`src/rtl/imem_loader_if.sv`:
```
// Byte-stream valid/ready handshake feeding the instruction-memory loader.
// The producer drives valid/data and the loader answers with ready.
interface imem_loader_if;
    logic       byte_valid;
    logic [7:0] byte_data;
    logic       byte_ready;

    modport master (output byte_valid, output byte_data, input byte_ready);
    modport slave  (input byte_valid, input byte_data, output byte_ready);
endinterface

```
`src/rtl/imem_loader.sv`:
```
// Boot-time instruction-memory writer: parses a base/count header, packs big-endian
// words, writes them consecutively, verifies an XOR checksum and holds the CPU until success.
module imem_loader #(
    parameter int ADDR_W = 6
) (
    input  logic                clk,
    input  logic                rst_n,
    input  logic                start,
    imem_loader_if.slave        stream,
    output logic                imem_we,
    output logic [ADDR_W-1:0]   imem_addr,
    output logic [31:0]         imem_wdata,
    output logic [ADDR_W:0]     words_written,
    output logic                cpu_hold,
    output logic                done,
    output logic                error
);

    localparam int DEPTH = 1 << ADDR_W;

    typedef enum logic [2:0] {
        IDLE,
        HDR_BASE,
        HDR_CNT,
        DATA,
        CHECK,
        DONE,
        ERR
    } state_t;

    state_t             state_q, state_d;
    logic [ADDR_W-1:0]  base_q, base_d;
    logic [7:0]         count_q, count_d;
    logic [7:0]         acc_q, acc_d;
    logic [1:0]         lane_q, lane_d;
    logic [23:0]        part_q, part_d;
    logic               we_q, we_d;
    logic [ADDR_W-1:0]  addr_q, addr_d;
    logic [31:0]        wdata_q, wdata_d;
    logic [ADDR_W:0]    ww_q, ww_d;
    logic               done_q, done_d;
    logic               error_q, error_d;
    logic               ready_q, ready_d;
    logic               hold_q, hold_d;
    logic               xfer;
    logic [ADDR_W+1:0]  span;

    assign xfer = stream.byte_valid & ready_q;

    always_comb begin
        state_d = state_q;
        base_d  = base_q;
        count_d = count_q;
        acc_d   = acc_q;
        lane_d  = lane_q;
        part_d  = part_q;
        we_d    = 1'b0;
        addr_d  = addr_q;
        wdata_d = wdata_q;
        ww_d    = ww_q;
        done_d  = done_q;
        error_d = error_q;
        span    = {2'b00, base_q} + (ADDR_W+2)'(stream.byte_data);

        unique case (state_q)
            IDLE, DONE, ERR: begin
                if (start) begin
                    state_d = HDR_BASE;
                    done_d  = 1'b0;
                    error_d = 1'b0;
                    ww_d    = '0;
                    acc_d   = '0;
                    lane_d  = '0;
                end
            end
            HDR_BASE: begin
                if (xfer) begin
                    base_d  = stream.byte_data[ADDR_W-1:0];
                    acc_d   = acc_q ^ stream.byte_data;
                    state_d = HDR_CNT;
                end
            end
            HDR_CNT: begin
                if (xfer) begin
                    count_d = stream.byte_data;
                    acc_d   = acc_q ^ stream.byte_data;
                    // The range check wraps at ADDR_W+2 bits, matching the header arithmetic.
                    if (span > (ADDR_W+2)'(DEPTH)) begin
                        state_d = ERR;
                        error_d = 1'b1;
                    end else if (stream.byte_data == 8'd0) begin
                        state_d = CHECK;
                    end else begin
                        state_d = DATA;
                    end
                end
            end
            DATA: begin
                if (xfer) begin
                    acc_d = acc_q ^ stream.byte_data;
                    if (lane_q == 2'd3) begin
                        we_d    = 1'b1;
                        addr_d  = base_q + ww_q[ADDR_W-1:0];
                        wdata_d = {part_q, stream.byte_data};
                        ww_d    = ww_q + 1'b1;
                        lane_d  = '0;
                        if (8'(ww_q) + 8'd1 == count_q) begin
                            state_d = CHECK;
                        end
                    end else begin
                        part_d = {part_q[15:0], stream.byte_data};
                        lane_d = lane_q + 2'd1;
                    end
                end
            end
            CHECK: begin
                if (xfer) begin
                    if (stream.byte_data == acc_q) begin
                        state_d = DONE;
                        done_d  = 1'b1;
                    end else begin
                        state_d = ERR;
                        error_d = 1'b1;
                    end
                end
            end
            default: state_d = IDLE;
        endcase

        // Handshake and hold are registered from the upcoming state so they never depend on byte_valid.
        ready_d = (state_d == HDR_BASE) || (state_d == HDR_CNT) ||
                  (state_d == DATA) || (state_d == CHECK);
        hold_d  = (state_d != DONE);
    end

    always_ff @(posedge clk or negedge rst_n) begin
        if (!rst_n) begin
            state_q <= IDLE;
            base_q  <= '0;
            count_q <= '0;
            acc_q   <= '0;
            lane_q  <= '0;
            part_q  <= '0;
            we_q    <= 1'b0;
            addr_q  <= '0;
            wdata_q <= '0;
            ww_q    <= '0;
            done_q  <= 1'b0;
            error_q <= 1'b0;
            ready_q <= 1'b0;
            hold_q  <= 1'b1;
        end else begin
            state_q <= state_d;
            base_q  <= base_d;
            count_q <= count_d;
            acc_q   <= acc_d;
            lane_q  <= lane_d;
            part_q  <= part_d;
            we_q    <= we_d;
            addr_q  <= addr_d;
            wdata_q <= wdata_d;
            ww_q    <= ww_d;
            done_q  <= done_d;
            error_q <= error_d;
            ready_q <= ready_d;
            hold_q  <= hold_d;
        end
    end

    assign stream.byte_ready = ready_q;
    assign imem_we           = we_q;
    assign imem_addr         = addr_q;
    assign imem_wdata        = wdata_q;
    assign words_written     = ww_q;
    assign cpu_hold          = hold_q;
    assign done              = done_q;
    assign error             = error_q;

endmodule

```
`src/flat_wrapper.sv`:
```
// flat-port wrapper written by rule: the top's interface ports become plain ports
module imem_loader_flat 
#(
    parameter int ADDR_W = 6
)
  (clk, rst_n, start, imem_we, imem_addr, imem_wdata, words_written, cpu_hold, done, error, stream_byte_valid, stream_byte_data, stream_byte_ready);
  imem_loader_if stream_i ();
  input  logic clk;
  input  logic rst_n;
  input  logic start;
  output logic imem_we;
  output logic [ADDR_W-1:0] imem_addr;
  output logic [31:0] imem_wdata;
  output logic [ADDR_W:0] words_written;
  output logic cpu_hold;
  output logic done;
  output logic error;
  input wire logic [$bits(stream_i.byte_valid)-1:0] stream_byte_valid;
  input wire logic [$bits(stream_i.byte_data)-1:0] stream_byte_data;
  output wire logic [$bits(stream_i.byte_ready)-1:0] stream_byte_ready;
  assign stream_i.byte_valid = stream_byte_valid;
  assign stream_i.byte_data = stream_byte_data;
  assign stream_byte_ready = stream_i.byte_ready;
  imem_loader #(.ADDR_W(ADDR_W)) u_core (.clk(clk), .rst_n(rst_n), .start(start), .stream(stream_i), .imem_we(imem_we), .imem_addr(imem_addr), .imem_wdata(imem_wdata), .words_written(words_written), .cpu_hold(cpu_hold), .done(done), .error(error));
endmodule
```
`config.mk`:
```
export PLATFORM = asap7
export DESIGN_NAME = imem_loader_flat
export DESIGN_NICKNAME = d
export VERILOG_FILES = /design/src/rtl/imem_loader_if.sv /design/src/rtl/imem_loader.sv /design/src/flat_wrapper.sv
export SDC_FILE = /design/constraint.sdc
export NUM_CORES = 1
export LEC_CHECK = 0
export ABC_AREA = 1
export ABC_CLOCK_PERIOD_IN_PS = 505
export BUFFER_PORTS_ARGS = -buffer_cell BUFx2_ASAP7_75t_R
export CAP_MARGIN = 20
export CORE_MARGIN = 1.2
export CORE_UTILIZATION = 36
export CORNER = TC
export CTS_CLUSTER_DIAMETER = 50
export DETAILED_ROUTE_END_ITERATION = 8
export SLEW_MARGIN = 25
export SYNTH_ARGS = -nofsm -noshare
export SYNTH_HDL_FRONTEND = slang
export SYNTH_SLANG_ARGS = --single-unit
export TNS_END_PERCENT = 50
```
`constraint.sdc`:
```
# times in ps, capacitances in fF
create_clock -name clk -period 505 [get_ports clk]
set_input_delay 50.5 -clock clk [delete_from_list [all_inputs] [get_ports clk]]
set_output_delay 50.5 -clock clk [all_outputs]
set_load 0.5 [all_outputs]
```
==> impl_metrics.json, run 1 <==
{
  "die_h_um": 17.3,
  "power_frac_clock": 0.125,
  "grt_pass1_wl_um": 2330,
  "n_antenna_cell": 0,
  "irDropWorstVdd_uv": 2790,
  "worstHoldPathType": "input port to async pin",
  "syn_to_final_growth_pct": 15.4,
  "synth_cell_types": 37,
  "port-buffer-count": 61,
  "row_count": 54,
  "combPwrFrac": 0.452,
  "cts.path.max_buffers": 2,
  "maxCapViolCount": 0,
  "htree_levels": 3,
  "layout-drive-gt1-share": 0.175,
  "syn_avg_cell_area_um2": 0.140,
  "drt-initial-drc-count": 148,
  "fmax_mhz": 2650,
  "root_buffer": "BUFx4",
  "placed_cell_area_um2": 89.5,
  "arrival_ps": 429,
  "power_density_nw_per_um2": 11700,
  "antenna_left": 0,
  "cp_slowest_cell": "DFFASRHQNx1",
  "vias_per_cell": 5.96,
  "cts_setup_buffers": 0,
  "whs_ps": 9.95,
  "yosysSeqAreaShare": 0.481,
  "nets": 735,
  "cts_hold_buf": 1,
  "drt-total-wl_um": 1450,
  "p_int_mw": 0.649,
  "setup_viol": 0,
  "netlist_area_um2": 79.6,
  "dr.pass1.iters": 6,
  "vias": 4955,
  "p_sw_frac": 0.398,
  "end_kind": "register",
  "critPathLaunchType": "register",
  "relSlewSlack": 0.438,
  "leakage_nw": 56.3,
  "numCtsBuffers": 9,
  "hold_viol": 0,
  "place_hpwl_um": 1070,
  "grt_pass1_vias": 4670,
  "finalMaxSlewViolations": 0,
  "wire_per_inst_um": 1.75,
  "worst_path_most_repeated_cell": "FAx1",
  "ys_warn_count": 1,
  "overflow": 0,
  "seqPwrFrac": 0.423,
  "die_w_um": 17.3,
  "crit_fanout": 8,
  "synthFlopType": "DFFASRHQNx1",
  "insertion_delay_ps": 69,
  "status": "complete, no violations",
  "place_congestion": 0.532,
  "drc_errors": 0,
  "ioPinCount": 62,
  "die_area_um2": 298,
  "worstPathRequired_ps": 557,
  "fin_area_um2": 91.9,
  "start_util": 0.369,
  "critPathKind": "register to register",
  "fin_crit_ps": 378,
  "grt_use_total": 0.0599,
  "ctsResizeCount": 0,
  "cts_tree": "built",
  "max_stage_delay_ps": 98,
  "syn_inst": 570,
  "clock_sinks": 101,
  "fin_tns_setup_ps": 0,
  "clk_pin_slew_ps": 33,
  "crit_chain": "NOR2x1, FAx1, INVx1, FAx1, INVx1, FAx1, FAx1, XOR2x2, AO21x1",
  "period_share": 0.748,
  "power_switching_mw": 0.429,
  "synth_seq_cells": 101,
  "grt_start_max_net_pins": 58,
  "synthArstFlopShare": 1.00,
  "worstMarginPinSlew_ps": 180,
  "final_util": 0.426,
  "grt_setup_unrepaired": "no",
  "core_um2": 216,
  "finClkSkew_ps": 5.93
}
-- registers in the layout, summed over array words and instances, names as in the netlist --
name and count:
u_core.imem_wdata 32, u_core.words_written 7, u_core.lane_q 2, u_core.base_q 6, u_core.done 1, u_core.part_q 24, u_core.imem_addr 6, u_core.imem_we 1
u_core.cpu_hold 1, u_core.stream.byte_ready 1, u_core.acc_q 8, u_core.state_q 3, u_core.count_q 8, u_core.error 1
-- logic make-up after synthesis --
kind of cell / share of synthesized area
simple gates: 0.206
buf+inv: 0.0989
compound gates: 0.160
flops: 0.481
xor+xnor: 0.0430
fa+ha+maj: 0.0103
other cells: 0.000549
-- final timing paths --
kind | startpoint | to | slack, ps | cells after the start
max reg2reg | u_core.words_written[0] | u_core.imem_addr[5] | 127 | 9
max | u_core.words_written[0] | u_core.imem_addr[5] | 127 | 9
min | rst_n | u_core.imem_wdata[29] | 10 | 2
max in group asynchronous | rst_n | u_core.error | 367 | 3
min reg2reg | u_core.done | u_core.done | 55 | 1
min in group clk | stream_byte_data[7] | u_core.imem_wdata[7] | 11 | 2
-- layout by cell type (no fill, tap or decap), drive strengths merged --
cell,netlist,routed
AOI22,1,1
OA211,1,1
AOI221,1,1
XOR2,11,11
OR2,1,1
AOI211,1,1
AO32,13,13
AND3,8,8
NOR2,108,108
OAI22,1,1
AND2,5,5
OR3,1,1
AOI21,13,13
OR4,4,4
CKINVDC,0,3
BUF,29,76
INV,116,120
FA,4,4
OA21,4,4
XNOR2,10,10
TIEHI,1,101
NAND2,29,29
NAND3,8,8
NOR3,5,5
OAI21,11,11
AO21,83,83
DFFASRHQN,101,101
-- worst max-delay path, delay by kind of cell, from the launching register on --
| kind | cells | cell delay (ps) |
|---|---|---|
| compound gates | 1 | 18 |
| xor+xnor | 1 | 41 |
| flops | 1 | 98 |
| simple gates | 1 | 37 |
| buf+inv | 2 | 40 |
| fa+ha+maj | 4 | 125 |
-- power groups by stage --
| stage | logic [mW] | registers [mW] | clock network [mW] |
|---|---|---|---|
| after detailed placement | 0.489 | 0.465 | 0 |
| after global placement | 0.483 | 0.464 | 0 |
| after global routing | 0.516 | 0.464 | 0.144 |
| after floorplan | 0.415 | 0.450 | 0 |
| after CTS | 0.492 | 0.457 | 0.138 |
| final | 0.487 | 0.456 | 0.134 |
-- cells in the mapped netlist (5+ instances only) --
cell | n | area share
INVx1 | 108 | 0.059
NOR2x1 | 105 | 0.12
DFFASRHQNx1 | 101 | 0.48
AO21x1 | 83 | 0.091
NAND2x1 | 26 | 0.029
BUFx2 | 19 | 0.017
AO32x1 | 13 | 0.019
AOI21x1 | 13 | 0.019
OAI21x1 | 11 | 0.016
XNOR2x2 | 9 | 0.018
AND3x1 | 8 | 0.0088
XOR2x2 | 8 | 0.016
INVx2 | 7 | 0.0051
NAND3x1 | 7 | 0.014
AND2x2 | 5 | 0.0055
-- layout make-up --
type / count / area (um2)
Multi-Input combinational cell: 323 / 33.4
Fill cell: 1089 / 124
Tie cell: 101 / 4.42
Inverter: 116 / 5.21
Clock inverter: 7 / 1.41
Clock buffer: 9 / 0.919
Tap cell: 108 / 3.15
Sequential cell: 101 / 38.3
Timing Repair Buffer: 67 / 5.09
-- metal layers --
| metal | wire [um] | part of all wire | GRT usage | up-vias |
|---|---|---|---|---|
| M7 | 0 | 0 | 0 | - |
| M6 | 0 | 0 | 0 | 0 |
| M5 | 33 | 0.023 | 0.0171 | 0 |
| M4 | 90 | 0.062 | 0.0149 | 44 |
| M3 | 707 | 0.49 | 0.117 | 198 |
| M2 | 621 | 0.43 | 0.144 | 2776 |
| M1 | - | - | - | 1937 |
-- metrics by stage --
stage | cells | power (mW) | worst slack [ps]
2_1_floorplan | 670 | 0.866 | 172
3_3_place_gp | 815 | 0.947 | 136
3_5_place_dp | 815 | 0.955 | 133
4_1_cts | 832 | 1.09 | 126
5_1_grt | 832 | 1.12 | 112
6_report | 832 | 1.08 | 127
No activity file was read; power rests on OpenSTA's default activity.
==> inputs of run 2 (changes only) <==
--- a/config.mk
+++ b/config.mk
@@ -5,8 +5,8 @@
 export SDC_FILE = /design/constraint.sdc
 export NUM_CORES = 1
 export LEC_CHECK = 0
-export ABC_AREA = 1
-export ABC_CLOCK_PERIOD_IN_PS = 505
+export ABC_AREA = 0
+export ABC_CLOCK_PERIOD_IN_PS = 320
 export BUFFER_PORTS_ARGS = -buffer_cell BUFx2_ASAP7_75t_R
 export CAP_MARGIN = 20
 export CORE_MARGIN = 1.2
==> constraint.sdc (replaced) <==
# times in ps, capacitances in fF
create_clock -name clk -period 320 [get_ports clk]
set_input_delay 32 -clock clk [delete_from_list [all_inputs] [get_ports clk]]
set_output_delay 32 -clock clk [all_outputs]
set_load 0.5 [all_outputs]
==> impl_metrics.json, run 2 <==
{
  "root_buffer": "BUFx4",
  "irDropWorstVdd_uv": 3460,
  "synth_cell_types": 37,
  "port-buffer-count": 61,
  "p_int_mw": 1.04,
  "leakage_nw": 74.4,
  "synth_comb_area_leader": "compound AO/OA/AOI/OAI gates",
  "end_kind": "register",
  "layout-drive-gt1-share": 0.385,
  "arrival_ps": 405,
  "final.setup.worst_slack_ps": -32.6,
  "setup_viol": 7,
  "grt_setup_unrepaired": "yes",
  "power_frac_clock": 0.137,
  "cts_tree": "built",
  "clock_sinks": 101,
  "violations": "setup timing",
  "vias": 5527,
  "worstHoldPathType": "input port to register",
  "netlist_area_um2": 78.9,
  "row_count": 54,
  "whs_ps": 7.33,
  "synth.area.top_cells": "DFFASRHQNx1, OA21x2, NAND2x1, AO21x1, INVx1",
  "fin_crit_ps": 353,
  "relSlewSlack": 0.597,
  "place_congestion": 0.557,
  "n_antenna_cell": 0,
  "antenna_left": 0,
  "seqPwrFrac": 0.384,
  "reg2reg_slack_ps": -33,
  "overflow": 0,
  "multi_input_area_um2": 34.7,
  "hold_viol": 0,
  "syn_inst": 542,
  "die_area_um2": 296,
  "grt_start_max_net_pins": 37,
  "wire_per_inst_um": 1.91,
  "grt_use_total": 0.0695,
  "dr.pass1.iters": 3,
  "wl_m2_um": 665,
  "synthFlopType": "DFFASRHQNx1",
  "synthArstFlopShare": 1.00,
  "die_h_um": 17.2,
  "fin_tns_setup_ps": -148,
  "layout_common_cells": "DFFASRHQNx1, TIEHIx1, INVx1, BUFx2, BUFx3",
  "htree_levels": 3,
  "cp_slowest_cell": "DFFASRHQNx1",
  "fill_cells": 1138,
  "largest_reg_flops": 32,
  "crit_fanout": 9,
  "synthAdderAreaFrac": 0.0153,
  "status": "finished with violations",
  "cts.path.max_buffers": 2,
  "grt_pass1_vias": 5221,
  "ys_warn_count": 1,
  "synth_seq_cells": 101,
  "core_um2": 215,
  "die_w_um": 17.2,
  "drc_errors": 0,
  "synth-compound-area-share": 0.197,
  "numCtsBuffers": 9,
  "max_stage_delay_ps": 75,
  "synth_commonest_cells": "DFFASRHQNx1, INVx1, NAND2x1, OA21x2, AO21x1",
  "insertion_delay_ps": 69,
  "worstPathRequired_ps": 373,
  "place_hpwl_um": 1290,
  "yosysSeqAreaShare": 0.485,
  "ff_latch_area_um2": 38.3,
  "syn_to_final_growth_pct": 23.6,
  "worst_path_most_repeated_cell": "BUFx3",
  "maxCapViolCount": 0,
  "period_share": 1.10,
  "yosys.area_share.xor_xnor": 0.0453,
  "crit_chain": "BUFx3, OR5x1, NOR2x1, OR2x2, AO21x1, AND5x1, AND3x1, AOI211x1, BUFx3, INVx1",
  "grt_pass1_wl_um": 2660,
  "power_switching_mw": 0.612,
  "fmax_mhz": 2840,
  "drt-total-wl_um": 1670,
  "ioPinCount": 62,
  "power_density_nw_per_um2": 16900,
  "combPwrFrac": 0.479,
  "yosysMostFrequentCell": "DFFASRHQNx1",
  "vias_per_cell": 6.32,
  "synth.top_cell.area_share": 0.485,
  "wl_m4_um": 132,
  "critPathLaunchType": "register",
  "drt-initial-drc-count": 137,
  "syn_avg_cell_area_um2": 0.146,
  "wl_m3_um": 833,
  "start_util": 0.367,
  "critPathKind": "register to register",
  "nets": 777,
  "synthSimpleGateAreaFrac": 0.180,
  "finalMaxSlewViolations": 0,
  "p_sw_frac": 0.371,
  "clk_pin_slew_ps": 34,
  "yosys.area.top_type": "DFFASRHQNx1",
  "finClkSkew_ps": 6.38,
  "worstMarginPinSlew_ps": 129
}
run 2: cell types whose count changed in the layout (fill, tap and decap cells not counted), moves of 7 or more:
cell | before | now
BUFx3 | 4 | 67
NAND2x1 | 26 | 56
AND2x2 | 5 | 36
AO32x1 | 13 | 5
INVx1 | 108 | 70
AO21x1 | 83 | 38
OR2x2 | 1 | 12
OA21x2 | 4 | 55
AOI21x1 | 13 | 20
NOR2x1 | 105 | 20
OR3x1 | 1 | 9
run 2: cell families after synthesis:
| logic type | Yosys count |
|---|---|
| and+or+nand+nor | 158 |
| adders and majority gates | 7 |
| buffers and inverters | 106 |
| AOI/OAI and AO/OA | 147 |
| xor gates and xnor gates | 22 |
| DFF | 101 |
| other | 1 |
run 2: area by class of cell:
type                       count  area share
sequential                   101       0.392
multi-input combinational    334       0.355
timing repair buffer         139       0.118
tie                          101      0.0453
inverter                      75      0.0345
tap                          108      0.0323
clock buffer                  10      0.0115
clock inverter                 6      0.0115
run 2: routing by layer:
metal	GRT usage	part of all wire	up-vias
M1	-	-	2074
M4	0.0154	0.079	41
M5	0.0171	0.021	0
M3	0.140	0.50	295
M6	0	0	0
M2	0.165	0.40	3117
M7	0	0	-
run 2: worst paths after layout:
kind                                     endpoint               startpoint  depth (start not counted)
worst max-delay path            u_core.state_q[2]  u_core.words_written[0]                         10
worst min-delay path              u_core.acc_q[4]      stream_byte_data[4]                          3
worst max register to register  u_core.state_q[2]  u_core.words_written[0]                         10
worst min register to register  u_core.part_q[16]         u_core.part_q[8]                          1
max in group asynchronous            u_core.error                    rst_n                          6
min in group asynchronous         u_core.cpu_hold                    rst_n                          5
run 2: what timing repair did:
item                                    in CTS  in global routing
hold buffers                                 6                  1
hold endpoints to repair                    30                  1
setup buffers                                2                  0
pin swaps                                    9                  5
endpoints found under the setup margin       6                 11
resized for setup                            1                  1
run 2: stage by stage:
step | area, um2 | total power [mW] | cells | utilization | worst slack (ps)
final | 97.6 | 1.65 | 874 | 0.454 | -32.6
after detailed placement | 94.6 | 1.43 | 849 | 0.440 | -34.1
after global routing | 97.6 | 1.71 | 874 | 0.454 | -43.8
after global placement | 94.6 | 1.42 | 849 | 0.440 | -28.3
after floorplan | 83.5 | 1.23 | 642 | - | -36.0
after CTS | 97.5 | 1.66 | 873 | 0.454 | -31.9
run 2: worst max-delay path: cells and delay by family (launching register included):
| kind | cells | cell delay, ps |
|---|---|---|
| AOI/OAI and AO/OA | 2 | 33 |
| buffers and inverters | 3 | 68 |
| DFF | 1 | 75 |
| and+or+nand+nor | 5 | 157 |
run 2: power groups by stage:
stage               combinational (mW)  sequential, mW  clock (mW)
global placement                 0.776           0.643           0
global route                     0.832           0.642       0.240
CTS                              0.795           0.633       0.229
finish                           0.790           0.632       0.225
floorplan                        0.592           0.638           0
detailed placement               0.786           0.645           0
